File: config.mk
export PLATFORM = asap7
export DESIGN_NAME = bit_timer
export DESIGN_NICKNAME = d
export VERILOG_FILES = /design/src/rtl/bit_timer.sv
export SDC_FILE = /design/constraint.sdc
export NUM_CORES = 1
export LEC_CHECK = 0
export BUFFER_PORTS_ARGS = -buffer_cell BUFx2_ASAP7_75t_R
export CAP_MARGIN = 10
export CELL_PAD_IN_SITES_DETAIL_PLACEMENT = 1
export CELL_PAD_IN_SITES_GLOBAL_PLACEMENT = 1
export CORE_MARGIN = 1.2
export CORE_UTILIZATION = 45
export CORNER = WC
export DETAILED_ROUTE_END_ITERATION = 10
export HOLD_SLACK_MARGIN = 8.0
export PLACE_DENSITY = 0.83
export RECOVER_POWER = 100
export SETUP_SLACK_MARGIN = 10.0
export SYNTH_ARGS = -nofsm -noshare
export SYNTH_HDL_FRONTEND = slang
export SYNTH_SLANG_ARGS = --single-unit
File: constraint.sdc
# times in ps, capacitances in fF
create_clock -name clk -period 520 [get_ports clk]
set_clock_uncertainty 10 [all_clocks]
set_input_delay 104 -clock clk [delete_from_list [all_inputs] [get_ports clk]]
set_output_delay 104 -clock clk [all_outputs]
set_load 10 [all_outputs]
File: src/rtl/bit_timer.sv
// rtl/bit_timer.sv - bit-period timer issuing per-bit shift strobes and a packet-done pulse
// Optional BIT_TIMER_MIDSAMPLE_EN moves the first strobe of each packet to mid-bit.
module bit_timer #(
    parameter int CNT_BITS   = 4,
    parameter int BIT_PERIOD = 10,
    parameter int NUM_BITS   = 9
) (
    input  logic                clk,
    input  logic                rst,
    input  logic                enable_timer,
    output logic                shift_strobe,
    output logic                packet_done,
    output logic [CNT_BITS-1:0] bit_count,
    output logic                busy
);

    typedef enum logic [1:0] {
        IDLE  = 2'd0,
        COUNT = 2'd1,
        DONE  = 2'd2
    } state_t;

    localparam logic [CNT_BITS-1:0] PERIOD_C = CNT_BITS'(BIT_PERIOD);
    localparam logic [CNT_BITS-1:0] NUM_C    = CNT_BITS'(NUM_BITS);
    localparam logic [CNT_BITS-1:0] ONE_C    = CNT_BITS'(1);

    state_t              state_q, state_d;
    logic [CNT_BITS-1:0] clk_cnt_q, clk_cnt_d;
    logic [CNT_BITS-1:0] bit_count_q, bit_count_d;
    logic [CNT_BITS-1:0] strobe_pt;
    logic [CNT_BITS-1:0] bit_count_inc;
    logic                at_strobe;

`ifdef BIT_TIMER_MIDSAMPLE_EN
    localparam logic [CNT_BITS-1:0] MID_C = CNT_BITS'(BIT_PERIOD / 2);
    // No strobe issued yet in this packet means we are still on the first bit.
    assign strobe_pt = (bit_count_q == '0) ? MID_C : PERIOD_C;
`else
    assign strobe_pt = PERIOD_C;
`endif

    assign at_strobe     = (state_q == COUNT) && (clk_cnt_q == strobe_pt);
    assign bit_count_inc = bit_count_q + ONE_C;

    always_comb begin
        state_d     = state_q;
        clk_cnt_d   = clk_cnt_q;
        bit_count_d = bit_count_q;
        unique case (state_q)
            IDLE: begin
                if (enable_timer) begin
                    state_d     = COUNT;
                    clk_cnt_d   = ONE_C;
                    bit_count_d = '0;
                end
            end
            COUNT: begin
                // Dropping enable aborts the packet, even on a strobe edge.
                if (!enable_timer) begin
                    state_d     = IDLE;
                    clk_cnt_d   = '0;
                    bit_count_d = '0;
                end else if (at_strobe) begin
                    clk_cnt_d   = ONE_C;
                    bit_count_d = bit_count_inc;
                    if (bit_count_inc == NUM_C) begin
                        state_d = DONE;
                    end
                end else begin
                    clk_cnt_d = clk_cnt_q + ONE_C;
                end
            end
            DONE: begin
                state_d     = IDLE;
                clk_cnt_d   = '0;
                bit_count_d = '0;
            end
            default: begin
                state_d     = IDLE;
                clk_cnt_d   = '0;
                bit_count_d = '0;
            end
        endcase
    end

    always_ff @(posedge clk) begin
        if (rst) begin
            state_q     <= IDLE;
            clk_cnt_q   <= '0;
            bit_count_q <= '0;
        end else begin
            state_q     <= state_d;
            clk_cnt_q   <= clk_cnt_d;
            bit_count_q <= bit_count_d;
        end
    end

    assign shift_strobe = at_strobe;
    assign packet_done  = (state_q == DONE);
    assign bit_count    = bit_count_q;
    assign busy         = (state_q != IDLE);

endmodule

* Word level (Yosys, flattened, before mapping)
Index checks and enable logic that the tools add are counted.
Storage, ports and cells: bits in registers 10, input bits 3, output and inout bits 7, word-level logic and storage cells 30
Operators by class: $add $sub $neg 2, equality and inequality tests 7, multiplexer cells 13, reduce and logical (&&, ||, !) cells 5
Operators by type and width (number):
- $mux W4 | 6
- $pmux W4 S2 | 2
- $add A4 B1 Y4 const B | 2
- $eq A4 B4 Y1 const B | 2
- $mux W2 | 4
- $pmux W2 S2 | 1
- $ne A3 B2 Y1 const B | 1
- $ne A3 B3 Y1 const B | 1
- $reduce_and A3 Y1 | 1
- $eq A2 B1 Y1 const B | 1
- $eq A2 B2 Y1 const B | 1
- $logic_not A2 Y1 | 1
- $ne A2 B2 Y1 const B | 1
- $reduce_and A2 Y1 | 1
- $reduce_bool A2 Y1 | 1
- $logic_and A1 B1 Y1 | 1

* Depth between registers and ports, before layout
Gate-level depths: netlist (run 1).
word-level depth 6, mapped depth 5, mapped depth without buffers 4

* Worst setup path after synthesis (run 1)
No wires, ideal clock.
kind register -> output, start point register clk_cnt_q[1], end point output port shift_strobe, arrival 292.0 ps, required time 406.0 ps, slack 114.0 ps, stages on the path, launching flop included 4, buffers on the path 0, cell sequence DFFHQNx1 -> INVx1 -> AND4x2 -> AND3x1
Between the ends: longest elaborated chain between the ends 2
Ends and longest elaborated chain:
- start: declaration | RTL line 28 | logic [CNT_BITS-1:0] clk_cnt_q, clk_cnt_d;
- start signal: assignment | RTL line 93 | clk_cnt_q <= clk_cnt_d;
- $eq A4 B4 Y1 | RTL line 42 | assign at_strobe = (state_q == COUNT) && (clk_cnt_q == strobe_pt);
- $logic_and A1 B1 Y1 | RTL line 42
- end: declaration | RTL line 11 | output logic shift_strobe,
No other way between the ends.

* Worst setup path after layout (run 1)
Same ends and word-level chain as after synthesis.

==> results.yml, run 1 <==
final_layout:
  layout-drive-gt1-share: 0.380
  diodes: 0
  mostFrequentLayoutCells: "BUFx2, INVx1, DFFHQNx1"
  mostFrequentLayoutCell: "BUFx2"
  multi_input_area_um2: 4.72
  finish.utilization: 0.573
  layout-area-overhead-vs-synth_pct: 18.1
  fillCellCount: 141
  regArea_um2: 2.92
  fin_nets: 84
job:
  max_cap_viol_count: 0
critical_path:
  cpPeakStageDelay_ps: 103
  r2r_setup_slack_ps: 145
  worstPathCellList: "INVx1, AND4x1, AND3x1, BUFx2"
  cp_top_family: "simple AND/OR/NAND/NOR gates"
  cpMaxStageDelayCell: "DFFHQNx1"
  cp-startpoint: "clk_cnt_q[1]"
  timing.rr.start: "state_q[0]"
  path_buf_inv: 2
  endpoint: "shift_strobe"
  worst-path-stages: 4
  cp.required_ps: 406
  critPathArrivalTime_ps: 381
  r2r.worst_path.cells: 4
  start_kind: "flip-flop"
  criticalPathCategory: "reg -> out"
  endpoint_kind: "output pin"
  rr_endpoint: "bit_count[3]"
  cp_max_fo: 6
synthesis:
  synth_area_per_cell_um2: 0.121
  ys_ff_latch: 10
  synth_nets: 72
  ys_seq_area_frac: 0.348
  synth_area_leader_cell: "DFFHQNx1"
  ys_types: 25
  ys_warn_count: 1
  synthesis.area_um2: 8.38
  syn_inst: 69
  synth.area.top_cells: "DFFHQNx1, AND2x2, NOR2x1"
  yosysTopAreaCellShare: 0.348
timing:
  slew_violations: 0
  hold_viol_final: 0
  finalSetupTns_ps: 0
  fmax_ghz: 2.02
  fin_crit_ps: 495
  fin_ws_ps: 25.5
  setup_viol: 0
  max_slew.worst_pin.slew_ps: 97.5
  fin_crit_sh: 0.951
  rsz0062_at_grt: "false"
  maxSlewHeadroom: 0.695
place:
  gp_congestion: 0.507
  portBuffers: 9
  dpl_worst_slack_ps: 104
  dp_hpwl_um: 132
routing:
  wl_m2_um: 68
  dr_wl_m3_um: 82
  final_antenna_net_count: 0
  drc_errors: 0
  wl_per_cell_um: 1.56
  dr_wl_m4_um: 11
  top_layer: "M5"
  viasPerCell: 5.84
  drt_iter0_markers: 9
  vias: 637
  detail_route.wirelength_um: 170
  drt-pass1-iter-count: 3
clock_network:
  clock_path_buffers: 2
  cts_resized: 0
  cts_tree: "done"
  clk_latency_ps: 57
  cts_max_level: 1
  path_clk_slew_ps: 30
  clkSinkCount: 10
  postCtsSetupBuffers: 0
  holdBufCountCts: 0
  cts-buffers-inserted: 3
  cts-root-buf: "BUFx2"
grt:
  grt_start_max_net_pins: 9
  globalRoute.totalOverflow: 0
  grt_util_all_layers: 0.0559
  grt_pass1_vias: 683
  grt_pass1_wl_um: 302
die:
  floorplan.initialDensity: 0.485
  die_x_um: 6.72
  die_area_um2: 45.1
  die_y_um: 6.72
  fp-row-count: 15
  num_io_pins: 10
  core_um2: 17.3
worst_hold_path:
  min_path_type: "in -> reg"
pwr:
  power.density_nw_per_um2: 3350
  irDropWorstVdd_mv: 0.807
  p_leak_nw: 123
outcome:
  status: "finished clean"
## worst min-delay path by stage
| stage | from | end | depth (start not counted) |
|---|---|---|---|
| after floorplan | bit_count[1] | bit_count[1] | 2 |
| after global placement | clk_cnt_q[3] | clk_cnt_q[3] | 2 |
| after detailed placement | clk_cnt_q[3] | clk_cnt_q[3] | 2 |
| after CTS | rst | bit_count[1] | 3 |
| after global routing | rst | bit_count[1] | 3 |
| final | rst | bit_count[1] | 3 |
## Yosys cell counts (all sizes together)
cell type / instances
INV: 11
NOR2: 5
AO221: 3
AND4: 7
AND3: 6
AO32: 2
DFFHQN: 10
OA211: 2
NAND2: 2
XNOR2: 1
AND2: 6
OR3: 2
AO21: 5
OR4: 2
BUF: 2
OA21: 2
AO22: 1
## report_power, final
part	switching (W)	total (W)	internal, W
registers	0.000000491	0.0000188	0.0000182
clock network	0.00000583	0.0000105	0.00000462
logic	0.00000227	0.00000399	0.00000162
## state kept, by name (all words and copies together) (netlist names)
register and flops:
state_q 2, clk_cnt_q 4, bit_count 4
## kinds of logic (layout without fill, tap and decap cells)
| logic type | Yosys count | in the layout | synth area share |
|---|---|---|---|
| and+or+nand+nor | 30 | 30 | 0.344 |
| buffers and inverters | 13 | 23 | 0.0835 |
| AOI/OAI and AO/OA | 15 | 15 | 0.205 |
| DFF | 10 | 10 | 0.348 |
| xor gates and xnor gates | 1 | 1 | 0.0191 |
## stage by stage
step	std cells	hold slack [ps]	instance area (um2)	power (W)
floorplan	69	114	8.38	0.0000226
global placement	106	112	9.75	0.0000234
detailed placement	106	116	9.75	0.0000235
CTS	109	94.8	9.97	0.0000334
global route	109	97.7	9.90	0.0000343
finish	109	95.1	9.90	0.0000332
## layout make-up
class,count,area share
inverter,11,0.0515
multi-input combinational,46,0.477
clock buffer,3,0.0221
timing repair buffer,9,0.0663
sequential,10,0.295
tap,30,0.0884
## worst register-to-register path: stages (launching register included)
cell and delay, ps:
DFFHQNx1 106, INVx1 45, AND3x1 73, AO21x1 62, AO221x2 60
## layer usage
metal  global-route usage  up-vias
M7                      0        -
M6                      0        0
M5                 0.0269        0
M4                 0.0262       10
M3                  0.108       23
M2                  0.113      336
M1                      -      268
(Power assumes the default switching activity.)
==> run 2, diff against run 1 <==
CORE_MARGIN = unset   (was 1.2)
MAX_ROUTING_LAYER = M5   (was unset)
PLACE_DENSITY = 0.89   (was 0.83)
==> run 2 against run 1 <==
Effect of this change: setup slack improved by 2.4 ps; register-to-register slack got worse by 12 ps; sequential share of layout area fell by 0.39 points; utilization rose by 0.76 points; sequential power barely moved; non-clock buffer count did not move; final area rose by 1.3%; total power rose by 10%; die area fell by 12%; hold slack got worse by 2.2 ps.
==> results.yml, run 2 (synthesized netlist as in run 1, its figures left out) <==
clock_network:
  path_clk_slew_ps: 32
  cts-root-buf: "BUFx2"
  clock_path_buffers: 2
  cts_max_level: 1
  clk_latency_ps: 59
  postCtsSetupBuffers: 0
  cts-buffers-inserted: 3
  clkSinkCount: 10
  cts_resized: 0
  holdBufCountCts: 0
  cts_tree: "done"
place:
  gp_congestion: 0.539
  portBuffers: 9
  dp.cells: 106
  dp_hpwl_um: 140
critical_path:
  start_kind: "flip-flop"
  criticalPathCategory: "reg -> out"
  endpoint_kind: "output pin"
  critPathArrivalTime_ps: 378
  cp-startpoint: "clk_cnt_q[1]"
  cp_max_fo: 6
  timing.rr.start: "state_q[0]"
  cp.required_ps: 406
grt:
  grt_pass1_vias: 652
  globalRoute.totalOverflow: 0
  grt_util_all_layers: 0.0786
  grt_pass1_wl_um: 297
  grt_start_max_net_pins: 9
timing:
  setup_viol: 0
  slew_violations: 0
  hold_viol_final: 0
  fin_crit_sh: 0.946
  fmax_ghz: 2.03
  finalSetupTns_ps: 0
  fin_crit_ps: 492
  maxSlewHeadroom: 0.698
  rsz0062_at_grt: "false"
  max_slew.worst_pin.slew_ps: 96.7
  holdWs_ps: 93.0
die:
  floorplan.initialDensity: 0.485
  die_y_um: 6.32
  fp-row-count: 15
  num_io_pins: 10
  die_x_um: 6.32
  die_area_um2: 39.9
  core_um2: 17.3
worst_hold_path:
  hp-start: "rst"
  min_path_type: "in -> reg"
final_layout:
  layout-area-overhead-vs-synth_pct: 19.7
  diodes: 0
  mostFrequentLayoutCell: "BUFx2"
  mostFrequentLayoutCells: "BUFx2, INVx1, DFFHQNx1"
  layout-drive-gt1-share: 0.400
  fin_cells: 110
  fin_nets: 84
job:
  max_cap_viol_count: 0
routing:
  drc_errors: 0
  dr_wl_m4_um: 11
  wl_m2_um: 71
  viasPerCell: 6.05
  wl_per_cell_um: 1.64
  final_antenna_net_count: 0
  drt-pass1-iter-count: 2
  vias: 666
  detail_route.wirelength_um: 180
  drt_iter0_markers: 21
  dr_wl_m3_um: 89
pwr:
  power.density_nw_per_um2: 3640
  p_leak_nw: 126
  finalPower_w: 0.0000366
  irDropWorstVdd_mv: 0.815
outcome:
  status: "finished clean"
run 2: cell types whose count changed in the layout (fill, tap and decap cells not counted), sizes merged:
| cell | change |
|---|---|
| BUF | +1 |
run 2: per-layer routing:
| metal | track usage | part of all wire |
|---|---|---|
| M3 | 0.118 | 0.49 |
| M2 | 0.120 | 0.39 |
| M4 | 0.0247 | 0.061 |
| M5 | 0.0337 | 0.039 |
| M6 | - | 0 |
| M7 | - | 0 |
run 2: power by group:
group           total (W)  switching, W  internal (W)  leakage [nW]
clock           0.0000138    0.00000646    0.00000732          4.71
combinational  0.00000402    0.00000231    0.00000162          95.2
sequential      0.0000187   0.000000509     0.0000182          25.8
total           0.0000366    0.00000927     0.0000272           126
run 2: path summary, 6_finish.rpt:
path                                     end  slack [ps]  depth (start not counted)
worst max register to register  bit_count[3]         133                          4
worst min register to register  clk_cnt_q[3]         112                          2
worst max-delay path            shift_strobe          28                          4
worst min-delay path            bit_count[1]          93                          3
run 2: layout make-up:
class	count	area [um2]
Fill cell	135	7.25
Tap cell	30	0.875
Clock buffer	4	0.335
Inverter	11	0.510
Multi-Input combinational cell	46	4.74
Sequential cell	10	2.92
Timing Repair Buffer	9	0.656
run 2: critical path, stage by stage (launching register included):
cell,delay [ps]
DFFHQNx1,105
INVx1,37
AND4x2,71
AND3x1,43
BUFx2,60
run 2: metrics by stage:
stage	util	instance area, um2	setup WS, ps
after detailed placement	0.565	9.75	99.4
after floorplan	-	8.38	114
final	0.581	10.0	27.9
after CTS	0.584	10.1	28.1
after global placement	0.565	9.75	111
after global routing	0.581	10.0	14.6
==> run 3, diff against run 2 <==
CORE_MARGIN = 2.5   (was unset)
==> run 3 against run 2 <==
Effect of this change: count of clock-buffer cells in the layout unchanged; utilization down 0.084 points; flip-flop and latch count unchanged; critical endpoint unchanged.
==> results.yml, run 3 (synthesized netlist as in run 1, its figures left out) <==
critical_path:
  cpPeakStageDelay_ps: 103
  path_buf_inv: 2
  cp_top_family: "simple AND/OR/NAND/NOR gates"
  cpMaxStageDelayCell: "DFFHQNx1"
  timing.rr.start: "state_q[0]"
  start_kind: "flip-flop"
  cp_max_fo: 6
  r2r.worst_path.cells: 4
  worstPathCellList: "INVx1, AND4x1, AND3x1, BUFx2"
  critPathArrivalTime_ps: 378
  endpoint_kind: "output pin"
  criticalPathCategory: "reg -> out"
  rr_endpoint: "bit_count[3]"
  cp.required_ps: 406
  r2r_setup_slack_ps: 142
grt:
  grt_pass1_wl_um: 300
  grt_util_all_layers: 0.0342
  grt_pass1_vias: 645
  globalRoute.totalOverflow: 0
  grt_start_max_net_pins: 9
outcome:
  status: "finished clean"
clock_network:
  postCtsSetupBuffers: 0
  clk_latency_ps: 59
  clock_path_buffers: 2
  cts-buffers-inserted: 3
  clkSinkCount: 10
  cts_max_level: 1
  path_clk_slew_ps: 33
  cts-root-buf: "BUFx2"
  holdBufCountCts: 0
  cts_tree: "done"
  cts_resized: 0
final_layout:
  finish.utilization: 0.580
  multi_input_area_um2: 4.72
  layout-area-overhead-vs-synth_pct: 19.5
  mostFrequentLayoutCell: "BUFx2"
  fillCellCount: 140
  fin_cells: 110
  layout-drive-gt1-share: 0.388
  diodes: 0
  regArea_um2: 2.92
  mostFrequentLayoutCells: "BUFx2, INVx1, DFFHQNx1"
  fin_nets: 84
worst_hold_path:
  min_path_type: "in -> reg"
  hold_path_end: "bit_count[1]"
  hp-start: "rst"
  hold_depth: 3
die:
  core_um2: 17.3
  floorplan.initialDensity: 0.485
  fp-row-count: 15
  die_area_um2: 86.8
  num_io_pins: 10
  die_y_um: 9.32
  die_x_um: 9.32
routing:
  dr_wl_m4_um: 17
  vias: 643
  detail_route.wirelength_um: 181
  final_antenna_net_count: 0
  wl_per_cell_um: 1.65
  drc_errors: 0
  viasPerCell: 5.85
  wl_m2_um: 73
  dr_wl_m3_um: 83
  drt-pass1-iter-count: 2
  drt_iter0_markers: 21
place:
  dpl_worst_slack_ps: 104
  gp_congestion: 0.540
  dp_hpwl_um: 147
  dp.cells: 106
  portBuffers: 9
timing:
  holdWs_ps: 92.6
  fin_crit_sh: 0.946
  maxSlewHeadroom: 0.705
  setup_viol: 0
  hold_viol_final: 0
  max_slew.worst_pin.slew_ps: 94.4
  fmax_ghz: 2.03
  fin_crit_ps: 492
  slew_violations: 0
  fin_ws_ps: 27.8
  rsz0062_at_grt: "false"
  finalSetupTns_ps: 0
pwr:
  power.density_nw_per_um2: 3640
  irDropWorstVdd_mv: 1.14
  p_leak_nw: 125
job:
  max_cap_viol_count: 0
## run 3: worst register-to-register path, stage by stage (launching register included)
cell and delay (ps):
DFFHQNx1 106, INVx1 46, AND3x1 74, AO21x1 63, AO221x2 60
## run 3: metal layers
metal	global-route usage	share of wire
M7	-	0
M6	-	0
M5	0.00936	0.039
M4	0.0199	0.094
M3	0.0497	0.46
M2	0.0501	0.40
## run 3: how the worst max path moves through the flow
stage                             from            to  slack, ps  cells past startpoint
after floorplan           clk_cnt_q[1]  shift_strobe        114                      3
after global placement    clk_cnt_q[1]  shift_strobe        110                      4
after detailed placement  clk_cnt_q[1]  shift_strobe        104                      4
after CTS                 clk_cnt_q[1]  shift_strobe         34                      4
after global routing      clk_cnt_q[1]  shift_strobe         14                      4
final                     clk_cnt_q[1]  shift_strobe         28                      4
## run 3: cell type report
class                      count  share of cell area
timing repair buffer           9              0.0655
multi-input combinational     46               0.472
inverter                      11              0.0509
tap                           30              0.0873
clock buffer                   4              0.0335
sequential                    10               0.291
## run 3: power breakdown
| part | switching, W | internal [W] | total, W | leakage [nW] |
|---|---|---|---|---|
| Sequential | 0.000000487 | 0.0000182 | 0.0000187 | 25.8 |
| Clock | 0.00000646 | 0.00000732 | 0.0000138 | 4.71 |
| Combinational | 0.00000227 | 0.00000162 | 0.00000399 | 94.2 |
## run 3: through the flow
stage	power, W	instance area, um2
floorplan	0.0000226	8.38
global placement	0.0000234	9.75
detailed placement	0.0000235	9.75
CTS	0.0000367	10.1
global route	0.0000375	10.0
finish	0.0000365	10.0
